## config.mk

```make
export PLATFORM = ihp-sg13g2
export DESIGN_NAME = pipe_ctrl
export DESIGN_NICKNAME = d
export VERILOG_FILES = /design/src/rtl/pipe_ctrl.sv
export SDC_FILE = /design/constraint.sdc
export NUM_CORES = 1
export LEC_CHECK = 0
export ABC_AREA = 1
export BUFFER_PORTS_ARGS = -buffer_cell sg13g2_buf_2
export CAP_MARGIN = 20
export CORE_UTILIZATION = 48
export DETAILED_ROUTE_END_ITERATION = 8
export PLACE_DENSITY = 0.77
export SYNTH_ARGS = -nofsm -noshare
export SYNTH_HDL_FRONTEND = slang
export SYNTH_SLANG_ARGS = --single-unit
```

## constraint.sdc

```tcl
create_clock -name clk -period 1.7 [get_ports clk]
set_input_delay 0.255 -clock clk [delete_from_list [all_inputs] [get_ports clk]]
set_output_delay 0.255 -clock clk [all_outputs]
set_load 0.1 [all_outputs]
```

## src/rtl/pipe_ctrl.sv

```systemverilog
// MIPS 5-stage pipeline sequencing: memory-stall handshake, load-use bubble, branch flush.
// Stage load enables are combinational from state and inputs; bus_err and stall_cnt are registered.
module pipe_ctrl #(
  parameter int MEM_TIMEOUT = 64
) (
  input  logic        clk,
  input  logic        rst,
  input  logic        exmem_memread,
  input  logic        exmem_memwrite,
  input  logic        dmem_ack,
  input  logic        idex_memread,
  input  logic [4:0]  idex_rt,
  input  logic [4:0]  ifid_rs,
  input  logic [4:0]  ifid_rt,
  input  logic        branch_taken,
  output logic        dmem_req,
  output logic        pc_ld,
  output logic        ifid_ld,
  output logic        idex_ld,
  output logic        exmem_ld,
  output logic        memwb_ld,
  output logic        idex_bubble,
  output logic        ifid_flush,
  output logic        bus_err,
  output logic [15:0] stall_cnt
);

  typedef enum logic [1:0] {RUN, MEM_WAIT, ERROR} state_t;

  localparam logic [7:0] WAIT_LAST = 8'(MEM_TIMEOUT - 1);

  state_t      r_state;
  state_t      w_next;
  logic [7:0]  r_wait_cnt;
  logic [7:0]  w_wait_nxt;
  logic        r_bus_err;
  logic [15:0] r_stall_cnt;
  logic        w_mem_op;
  logic        w_lu_haz;
  logic        w_advance;

  assign w_mem_op = exmem_memread | exmem_memwrite;
  assign w_lu_haz = idex_memread && (idex_rt != 5'd0) &&
                    ((idex_rt == ifid_rs) || (idex_rt == ifid_rt));

  always_ff @(posedge clk or posedge rst) begin
    if (rst) begin
      r_state    <= RUN;
      r_wait_cnt <= 8'd0;
    end else begin
      r_state    <= w_next;
      r_wait_cnt <= w_wait_nxt;
    end
  end

  always_comb begin
    w_next      = r_state;
    w_wait_nxt  = r_wait_cnt;
    dmem_req    = 1'b0;
    w_advance   = 1'b0;
    pc_ld       = 1'b0;
    ifid_ld     = 1'b0;
    idex_ld     = 1'b0;
    exmem_ld    = 1'b0;
    memwb_ld    = 1'b0;
    idex_bubble = 1'b0;
    ifid_flush  = 1'b0;

    case (r_state)
      RUN: begin
        if (w_mem_op) begin
          dmem_req = 1'b1;
          if (dmem_ack) begin
            w_advance = 1'b1;
          end else begin
            w_next     = MEM_WAIT;
            w_wait_nxt = 8'd1;
          end
        end else begin
          w_advance = 1'b1;
        end
      end
      MEM_WAIT: begin
        dmem_req = 1'b1;
        if (dmem_ack) begin
          w_advance  = 1'b1;
          w_wait_nxt = 8'd0;
          w_next     = RUN;
        end else if (r_wait_cnt == WAIT_LAST) begin
          w_next = ERROR;
        end else begin
          w_wait_nxt = r_wait_cnt + 8'd1;
        end
      end
      ERROR: begin
        w_next = ERROR;
      end
      default: begin
        w_next     = RUN;
        w_wait_nxt = 8'd0;
      end
    endcase

    // A stalled or trapped pipe leaves every enable, bubble and flush low.
    if (w_advance) begin
      if (w_lu_haz) begin
        idex_ld     = 1'b1;
        exmem_ld    = 1'b1;
        memwb_ld    = 1'b1;
        idex_bubble = 1'b1;
      end else begin
        pc_ld      = 1'b1;
        ifid_ld    = 1'b1;
        idex_ld    = 1'b1;
        exmem_ld   = 1'b1;
        memwb_ld   = 1'b1;
        ifid_flush = branch_taken;
      end
    end
  end

  always_ff @(posedge clk or posedge rst) begin
    if (rst) begin
      r_bus_err   <= 1'b0;
      r_stall_cnt <= 16'd0;
    end else begin
      if (w_next == ERROR) begin
        r_bus_err <= 1'b1;
      end
      if ((r_state != ERROR) && !pc_ld && (r_stall_cnt != 16'hFFFF)) begin
        r_stall_cnt <= r_stall_cnt + 16'd1;
      end
    end
  end

  assign bus_err   = r_bus_err;
  assign stall_cnt = r_stall_cnt;

endmodule

```

==> run_results.csv, run 1 <==
group,metric,value,unit
run_status,status,"completed",
min_path,holdPathStages,3,
placed_design,dp_hpwl,4360,um
grt,grt_max_degree,9,
clock_network,cts_tree,"done",
timing,max_slew_margin,90.9,%
route,vias,1470,
critical_path,rr_startpoint,"stall_cnt[0]",
grt,grt_pass1_vias,1451,
synthesis,ys_seq_area_share,45.5,%
clock_network,cts.clk_slew.worst_paths,0.05,ns
power,powerDensity,487,nW/um^2
layout,design_area,3720,sq um
layout,antenna_cells,0,
critical_path,path_buf_inv,1,
layout,fillers,312,
synthesis,synth_area,2900,sq um
floorplanning,nWellTaps,0,
min_path,hold_class,"in -> reg",
floorplanning,coreArea,5840,sq um
route,drtPass1Iterations,4,
route,vias_per_cell,5.21,
critical_path,critPathKind,"reg -> reg",
synthesis,syn-num-nets,230,
critical_path,cpPeakStageDelay,0.22,ns
timing,tightest_slew,0.229,ns
critical_path,worstSetupStartpointType,"register",
floorplanning,io_pins,47,
placed_design,port_buffers,46,
clock_network,clk_latency,0.20,ns
layout,drive_gt1_share,33.7,%
clock_network,cts_max_path_buffers,2,
timing,max_freq,0.621,GHz
timing,period_share,94.8,%
placed_design,place_area,3440,sq um
critical_path,critPathArrivalTime,1.69,ns
synthesis,netlist_instances,208,
synthesis,ys_warn_count,1,
layout,synthToLayoutAreaGrowth,28.0,%
layout,mostFrequentLayoutCells,"48 x buf_2, 27 x nand2_1, 24 x inv_1, 24 x buf_1, 23 x dfrbpq_1",
placed_design,place_congestion,0.448,
critical_path,reg2reg_slack,0.09,ns
power,leakagePower,0.153,uW
route,wl,5720,um
floorplanning,fp.dieW,113,um
timing,drv_fanout,0,
critical_path,cpMaxStageDelayCell,"dfrbpq_2",
critical_path,cp_cell_sequence,"nand2_2 > nor3_2 > nand4_1 > nor3_2 > nand3_1 > nor3_2 > nand3_1 > nand2_2 > buf_8 > nand2_2 > nand2_1",
critical_path,critical_path.startpoint,"stall_cnt[0]",
route,drtIter0Drc,121,
clock_network,cts_root_buffer,"buf_4",
critical_path,worstReg2RegEnd,"stall_cnt[8]",
run,maxCapViolations,0,
clock_network,ctsHtreeMaxLevel,2,
synthesis,synth_seq_cells,27,
floorplanning,rows,20,
timing,setup-violations-final,0,
route,antenna_left,0,
floorplanning,dieArea,12700,sq um
grt,grt.total_usage,5.92,%
timing,holdWs,0.267,ns
grt,gr-total-overflow,0,
clock_network,numCtsBuffers,5,
critical_path,crit_path_max_fanout,6,
clock_network,cts.sinks,27,
critical_path,cp-end-kind,"register",
timing,fin_crit,1.61,ns
timing,report.final.slew_viol_count,0,
grt,antenna_found_initial,0,
synthesis,yosysUniqueCellTypes,23,
layout,final_common_cell,"buf_2",
floorplanning,die_y,113,um
critical_path,crit_end,"stall_cnt[8]",
timing,tns,0,ns
route,post_drt_wl_per_cell,20.3,um
timing,rsz0062_at_grt,"yes",
power,irDropWorstVdd,3.43,mV
route,drc,0,
critical_path,reg2regPathDepth,11,
timing,skew,0.0103,ns
grt,grt_pass1_wl,8550,um
critical_path,path_delay_family,"simple AND/OR/NAND/NOR gates",
timing,finalHoldViolations,0,
layout,num-nets-final,303,
synthesis,ys.flop_type,"dfrbpq_1",
critical_path,required,1.77,ns
critical_path,crit_cells,11,
synthesis,avgSynthCellArea,14.0,sq um
floorplanning,start_util,49.7,%
cell families (layout without fill, tap and decap cells):
| logic type | Yosys count | count (layout) | synth area share (%) |
|---|---|---|---|
| buffers and inverters | 33 | 107 | 7.81 |
| AOI/OAI and AO/OA | 24 | 24 | 7.74 |
| xor gates and xnor gates | 16 | 16 | 8.00 |
| and+or+nand+nor | 108 | 108 | 30.9 |
| DFF | 27 | 27 | 45.5 |
power by group:
group | total [uW] | switching [uW] | internal (uW)
combinational | 557 | 385 | 172
clock | 261 | 137 | 124
sequential | 991 | 47.2 | 944
total | 1810 | 569 | 1240
flip-flops by register name, indices dropped and copies added, names as in the netlist:
register	flops
bus_err	1
r_state	2
r_wait_cnt	8
stall_cnt	16
worst min path at each step:
stage,startpoint,to,slack [ns]
after global placement,r_wait_cnt[4],r_wait_cnt[4],0.28
after global routing,dmem_ack,r_state[0],0.27
after CTS,dmem_ack,r_state[0],0.26
after detailed placement,r_state[0],r_state[0],0.28
after floorplan,r_state[0],r_state[0],0.26
final,dmem_ack,r_state[0],0.27
per-layer routing:
layer | vias up | GRT usage (%) | wire [um]
Metal1 | 830 | - | -
Metal2 | 610 | 16.3 | 3550
Metal3 | 30 | 8.35 | 2040
Metal4 | 0 | 0 | 130
Metal5 | - | 0 | 0
cells in the mapped netlist (2+ instances only):
library cell / count / share of area, %
xnor2_1: 8 / 4.0
nor4_1: 2 / 0.75
inv_1: 25 / 4.7
dfrbpq_1: 27 / 46
buf_1: 4 / 1.0
nor3_1: 4 / 1.2
xor2_1: 8 / 4.0
nor3_2: 3 / 1.7
nand3_1: 21 / 6.6
nor2_1: 17 / 4.2
o21ai_1: 6 / 1.9
nor2b_1: 7 / 2.2
nand2_2: 3 / 1.1
nand2_1: 46 / 11
a22oi_1: 2 / 0.75
buf_4: 2 / 1.0
nand2b_1: 3 / 0.94
a21oi_1: 15 / 4.7
through the flow:
step	total power (uW)	util [%]	cells	worst slack [ns]
6_report	1810	63.6	282	0.0885
5_1_grt	1880	63.6	282	-0.0603
4_1_cts	1750	60.4	271	0.123
3_5_place_dp	1490	58.8	263	0.106
3_3_place_gp	1480	58.8	263	0.0925
2_1_floorplan	1390	-	208	-0.128
cell type report:
| class | count | area, sq um | share of cell area (%) |
|---|---|---|---|
| inverter | 25 | 151 | 4.05 |
| multi-input combinational | 148 | 1460 | 39.1 |
| timing repair buffer | 74 | 689 | 18.5 |
| clock inverter | 1 | 5.44 | 0.146 |
| sequential | 27 | 1330 | 35.8 |
| clock buffer | 7 | 87.1 | 2.34 |
tightest hold or removal path: cells and delay by family:
kind | cells | cell delay [ns]
simple gates | 1 | 0.07
compound gates | 1 | 0.03
buf+inv | 1 | 0.07
timing repair:
action	4_1_cts	5_1_grt
setup endpoints to repair	0	19
setup buffers	0	11
resized for setup	0	24
hold buffers	0	0
No activity file was read; power rests on OpenSTA's default activity.
==> run 2, diff against run 1 <==
REMOVE_ABC_BUFFERS = 1   (was default)
==> run 2 against run 1 <==
  * Fmax rose by 5.3%
  * First-iteration DRC count fell by 60%
  * Final cell count fell by 4.3%
  * Critical path depth did not move
  * Sequential power fell by 2%
  * Via count fell by 4.4%
  * Utilization fell by 4.2 points
  * Flip-flop and latch count did not move
  * Highest routed layer unchanged
==> run_results.csv, run 2 (synthesized netlist as in run 1, its figures left out) <==
group,metric,value,unit
run_status,status,"completed",
min_path,hold_class,"in -> reg",
power,power_frac_comb,28.8,%
critical_path,critPathArrivalTime,1.61,ns
timing,skew,0.00160,ns
timing,worst_slack,0.170,ns
power,leakagePower,0.165,uW
critical_path,worstSetupStartpointType,"register",
timing,report.final.slew_viol_count,0,
floorplanning,start_util,49.7,%
clock_network,clk_latency,0.19,ns
timing,finalHoldViolations,0,
route,vias_per_cell,5.20,
route,vias,1405,
timing,max_slew_margin,89.8,%
critical_path,crit_path_max_fanout,8,
grt,grt.total_usage,5.70,%
floorplanning,fp.dieW,113,um
clock_network,cts_root_buffer,"buf_4",
route,drc,0,
floorplanning,io_pins,47,
route,post_drt_wl_per_cell,19.0,um
clock_network,cts_hold_buf,0,
placed_design,port_buffers,46,
grt,gr-total-overflow,0,
power,internal_power,1180,uW
power,powerDensity,493,nW/um^2
critical_path,cp-end-kind,"register",
grt,grt_pass1_vias,1426,
placed_design,dp_hpwl,4240,um
power,p_sw,529,uW
floorplanning,rows,20,
layout,multiInputGateArea,1360,sq um
grt,grt_max_degree,9,
clock_network,cts.clk_slew.worst_paths,0.05,ns
timing,rsz0062_at_grt,"no",
clock_network,ctsHtreeMaxLevel,2,
run,maxCapViolations,0,
layout,drive_gt1_share,23.7,%
clock_network,cts_max_path_buffers,2,
grt,antenna_found_initial,0,
timing,max_freq,0.654,GHz
placed_design,place_congestion,0.458,
layout,num-nets-final,293,
layout,final_common_cell,"buf_2",
layout,synthToLayoutAreaGrowth,19.5,%
power,irDropWorstVdd,2.83,mV
layout,largest_register_ffs,16,
timing,fin_crit,1.53,ns
route,drtIter0Drc,48,
critical_path,critPathKind,"reg -> reg",
route,drtPass1Iterations,4,
route,wl,5130,um
floorplanning,coreArea,5840,sq um
power,seqPwrFrac,57.0,%
layout,regArea,1320,sq um
layout,finalCoreUtilization,59.4,%
clock_network,numCtsBuffers,5,
timing,tns,0,ns
power,sw_frac_of_total,31.0,%
clock_network,cts_tree,"done",
timing,setup-violations-final,0,
layout,mostFrequentLayoutCells,"49 x buf_2, 45 x nand2_1, 26 x inv_1, 26 x dfrbpq_1, 21 x nand3_1",
clock_network,cts.sinks,27,
timing,period_share,90.0,%
floorplanning,nWellTaps,0,
placed_design,preCtsSetupSlack,0.153,ns
critical_path,required,1.78,ns
floorplanning,dieArea,12700,sq um
layout,antenna_cells,0,
timing,tightest_slew,0.256,ns
grt,grt_pass1_wl,8330,um
floorplanning,die_y,113,um
layout,fillers,323,
route,antenna_left,0,
timing,drv_fanout,0,
power,power.share.clock,14.2,%
## run 2: worst paths after layout
path	start	slack [ns]	to	cells past startpoint
min	dmem_ack	0.26	r_state[0]	3
min reg2reg	r_wait_cnt[1]	0.29	r_wait_cnt[1]	2
min in group asynchronous	rst	0.37	r_wait_cnt[4]	2
max in group asynchronous	rst	1.03	stall_cnt[15]	3
max	stall_cnt[1]	0.17	stall_cnt[6]	11
max reg2reg	stall_cnt[1]	0.17	stall_cnt[6]	11
## run 2: timing repair
action,in CTS,in global routing
gates resized for setup,0,4
setup endpoints to repair,0,16
setup buffers,0,1
## run 2: area by class of cell
cell class	instances	area share, %
inverter	25	3.92
multi-input combinational	148	39.3
clock inverter	1	0.157
clock buffer	5	2.09
timing repair buffer	64	16.4
sequential	27	38.2
## run 2: stage by stage
stage / hold WS [ns] / total power (uW) / cell area, sq um / cells
5_1_grt: 0.253 / 1770 / 3470 / 270
3_5_place_dp: 0.280 / 1480 / 3370 / 263
6_report: 0.256 / 1710 / 3470 / 270
4_1_cts: 0.251 / 1720 / 3450 / 269
3_3_place_gp: 0.276 / 1480 / 3370 / 263
2_1_floorplan: 0.264 / 1360 / 2810 / 200
## run 2: power by group through the flow
stage / Combinational [uW] / Sequential [uW] / Clock, uW
4_1_cts: 495 / 972 / 249
3_5_place_dp: 494 / 984 / 0
5_1_grt: 525 / 980 / 267
6_report: 493 / 974 / 243
2_1_floorplan: 188 / 1170 / 0
3_3_place_gp: 497 / 982 / 0
## run 2: critical path, cell delays in order, from the launching register on
cell and delay, ns:
dfrbpq_2 0.21, nand2_2 0.09, nor3_2 0.09, nand4_1 0.14, nor3_2 0.11, nand3_1 0.13
nor3_2 0.14, nand3_1 0.14, buf_2 0.14, buf_2 0.13, nand3_1 0.05, nand2_1 0.05
## run 2: layer usage
metal	routed length, um	global-route usage (%)
Metal2	2720	14.4
Metal3	2350	9.04
Metal4	50	0
Metal5	0	0
==> run 3, diff against run 2 <==
CELL_PAD_IN_SITES_DETAIL_PLACEMENT = 2   (was default)
CELL_PAD_IN_SITES_GLOBAL_PLACEMENT = 2   (was default)
CORE_UTILIZATION = 29   (was 48)
PLACE_DENSITY = default   (was 0.77)
PLACE_DENSITY_LB_ADDON = 0.1   (was default)
REMOVE_ABC_BUFFERS = default   (was 1)
==> run 3 against run 2 <==
  * Die area is 43% higher
  * Flip-flop and latch count stayed put
  * Count of clock-buffer cells in the layout is 2 higher
  * Final cell count is 0.74% higher
  * Power is 2.4% higher
  * Fmax is 2.3% higher
  * Setup slack better by 0.035 ns
  * Clock skew is 0.0033 ns higher
  * Hold slack better by 0.0057 ns
  * Combinational power hardly changed
  * Global-route usage is 0.43 points lower
==> run_results.csv, run 3 (synthesized netlist as in run 1, its figures left out) <==
group,metric,value,unit
timing,max_slew_margin,87.7,%
power,leakagePower,0.391,uW
clock_network,cts_resized,0,
critical_path,worstReg2RegEnd,"stall_cnt[14]",
route,antenna_left,0,
clock_network,cts_max_path_buffers,2,
critical_path,critical_path.startpoint,"stall_cnt[0]",
critical_path,crit_end,"stall_cnt[14]",
run_status,status,"completed",
placed_design,dp_cells,264,
critical_path,cp-end-kind,"register",
timing,period_share,88.0,%
placed_design,dp_hpwl,5370,um
timing,tightest_slew,0.308,ns
layout,largest_register_ffs,16,
floorplanning,die_y,135,um
critical_path,required,1.79,ns
grt,grt_pass1_vias,1706,
critical_path,worstSetupStartpointType,"register",
timing,skew,0.00489,ns
timing,drv_fanout,0,
floorplanning,coreArea,9770,sq um
clock_network,post-cts-setup-buffer-count,0,
layout,fillers,711,
clock_network,cts_hold_buf,0,
grt,antenna_found_initial,0,
timing,setup-violations-final,0,
grt,gr-total-overflow,0,
timing,report.final.slew_viol_count,0,
floorplanning,start_util,29.7,%
grt,grt_max_degree,9,
grt,grt.total_usage,5.26,%
route,post_drt_wl_per_cell,24.1,um
clock_network,numCtsBuffers,5,
critical_path,critPathKind,"reg -> reg",
placed_design,place_congestion,0.558,
critical_path,reg2reg_slack,0.20,ns
floorplanning,rows,26,
timing,finalHoldViolations,0,
critical_path,rr_startpoint,"stall_cnt[0]",
layout,instances_no_fill,272,
floorplanning,dieArea,18200,sq um
placed_design,place_area,3450,sq um
floorplanning,io_pins,47,
layout,mostFrequentLayoutCells,"49 x buf_2, 39 x nand2_1, 24 x inv_1",
route,vias,1467,
placed_design,port_buffers,46,
run,maxCapViolations,0,
layout,final_common_cell,"buf_2",
route,drtPass1Iterations,4,
layout,antenna_cells,0,
timing,tns,0,ns
layout,synthToLayoutAreaGrowth,22.8,%
grt,grt_pass1_wl,10800,um
critical_path,critPathArrivalTime,1.58,ns
layout,drive_gt1_share,30.5,%
power,irDropWorstVdd,5.71,mV
critical_path,reg2regPathDepth,12,
route,drc,0,
clock_network,cts.sinks,27,
layout,num-nets-final,293,
critical_path,crit_path_max_fanout,5,
floorplanning,nWellTaps,0,
clock_network,cts_tree,"done",
floorplanning,fp.dieW,135,um
timing,fin_crit,1.50,ns
route,vias_per_cell,5.39,
route,drtIter0Drc,57,
clock_network,cts_root_buffer,"buf_4",
timing,rsz0062_at_grt,"no",
power,powerDensity,491,nW/um^2
layout,finalCoreUtilization,36.5,%
timing,holdWs,0.262,ns
min_path,hold_class,"in -> reg",
layout,design_area,3570,sq um
route,wl,6550,um
timing,max_freq,0.669,GHz
clock_network,ctsHtreeMaxLevel,2,
clock_network,cts.clk_slew.worst_paths,0.05,ns
clock_network,clk_latency,0.20,ns
## run 3: changes by cell type in the layout (fill, tap and decap cells not counted), moves of 2 or more
cell	before	now
nand2_1	45	39
nand2_2	4	10
dfrbpq_1	26	23
dfrbpq_2	1	4
nor2_1	16	13
nor2_2	1	4
buf_4	5	7
inv_1	26	24
nor2b_1	7	5
nor2b_2	0	2
## run 3: power breakdown
group / switching (uW) / internal [uW] / total [uW]
Sequential: 46.2 / 944 / 990
Combinational: 363 / 130 / 493
Clock: 143 / 124 / 267
Total: 552 / 1200 / 1750
## run 3: final cells by class
cell class / instances / area (sq um) / share of cell area [%]
multi-input cells: 148 / 1410 / 39.5
flip-flops and latches: 27 / 1330 / 37.3
repair buffers: 64 / 584 / 16.4
inverters: 25 / 151 / 4.22
clock buffers: 7 / 87.1 / 2.44
clock inverters: 1 / 5.44 / 0.153
## run 3: how the worst min path moves through the flow
stage | slack, ns | endpoint | cells after the start | startpoint
2_1_floorplan | 0.26 | r_state[0] | 1 | r_state[0]
3_3_place_gp | 0.28 | r_wait_cnt[2] | 2 | r_wait_cnt[2]
3_5_place_dp | 0.28 | r_wait_cnt[4] | 2 | r_wait_cnt[4]
4_1_cts | 0.25 | r_state[0] | 3 | dmem_ack
5_1_grt | 0.25 | r_state[0] | 3 | dmem_ack
6_report | 0.26 | r_state[0] | 3 | dmem_ack
## run 3: worst max-delay path: stages (launching register included)
cell and delay (ns):
dfrbpq_2 0.22, nand2_2 0.08, nor3_2 0.10, nand4_1 0.17
nor3_2 0.11, nand3_1 0.13, buf_1 0.12, nor2_1 0.10
nand2_1 0.10, nor2_2 0.10, nand2_1 0.06, nor2_1 0.07
nor2_1 0.04
## run 3: metrics by stage
stage	total power (uW)	setup slack, ns
floorplan	1390	-0.128
detailed placement	1500	0.00835
global placement	1500	0.0147
CTS	1770	0.0991
finish	1750	0.205
global route	1840	0.0224
## run 3: per-layer routing
metal | global-route usage [%] | up-vias | wire length [um]
Metal2 | 12.3 | 657 | 3350
Metal3 | 9.11 | 2 | 3200
Metal4 | 0 | 0 | 2
Metal5 | 0 | - | 0
Metal1 | - | 808 | -
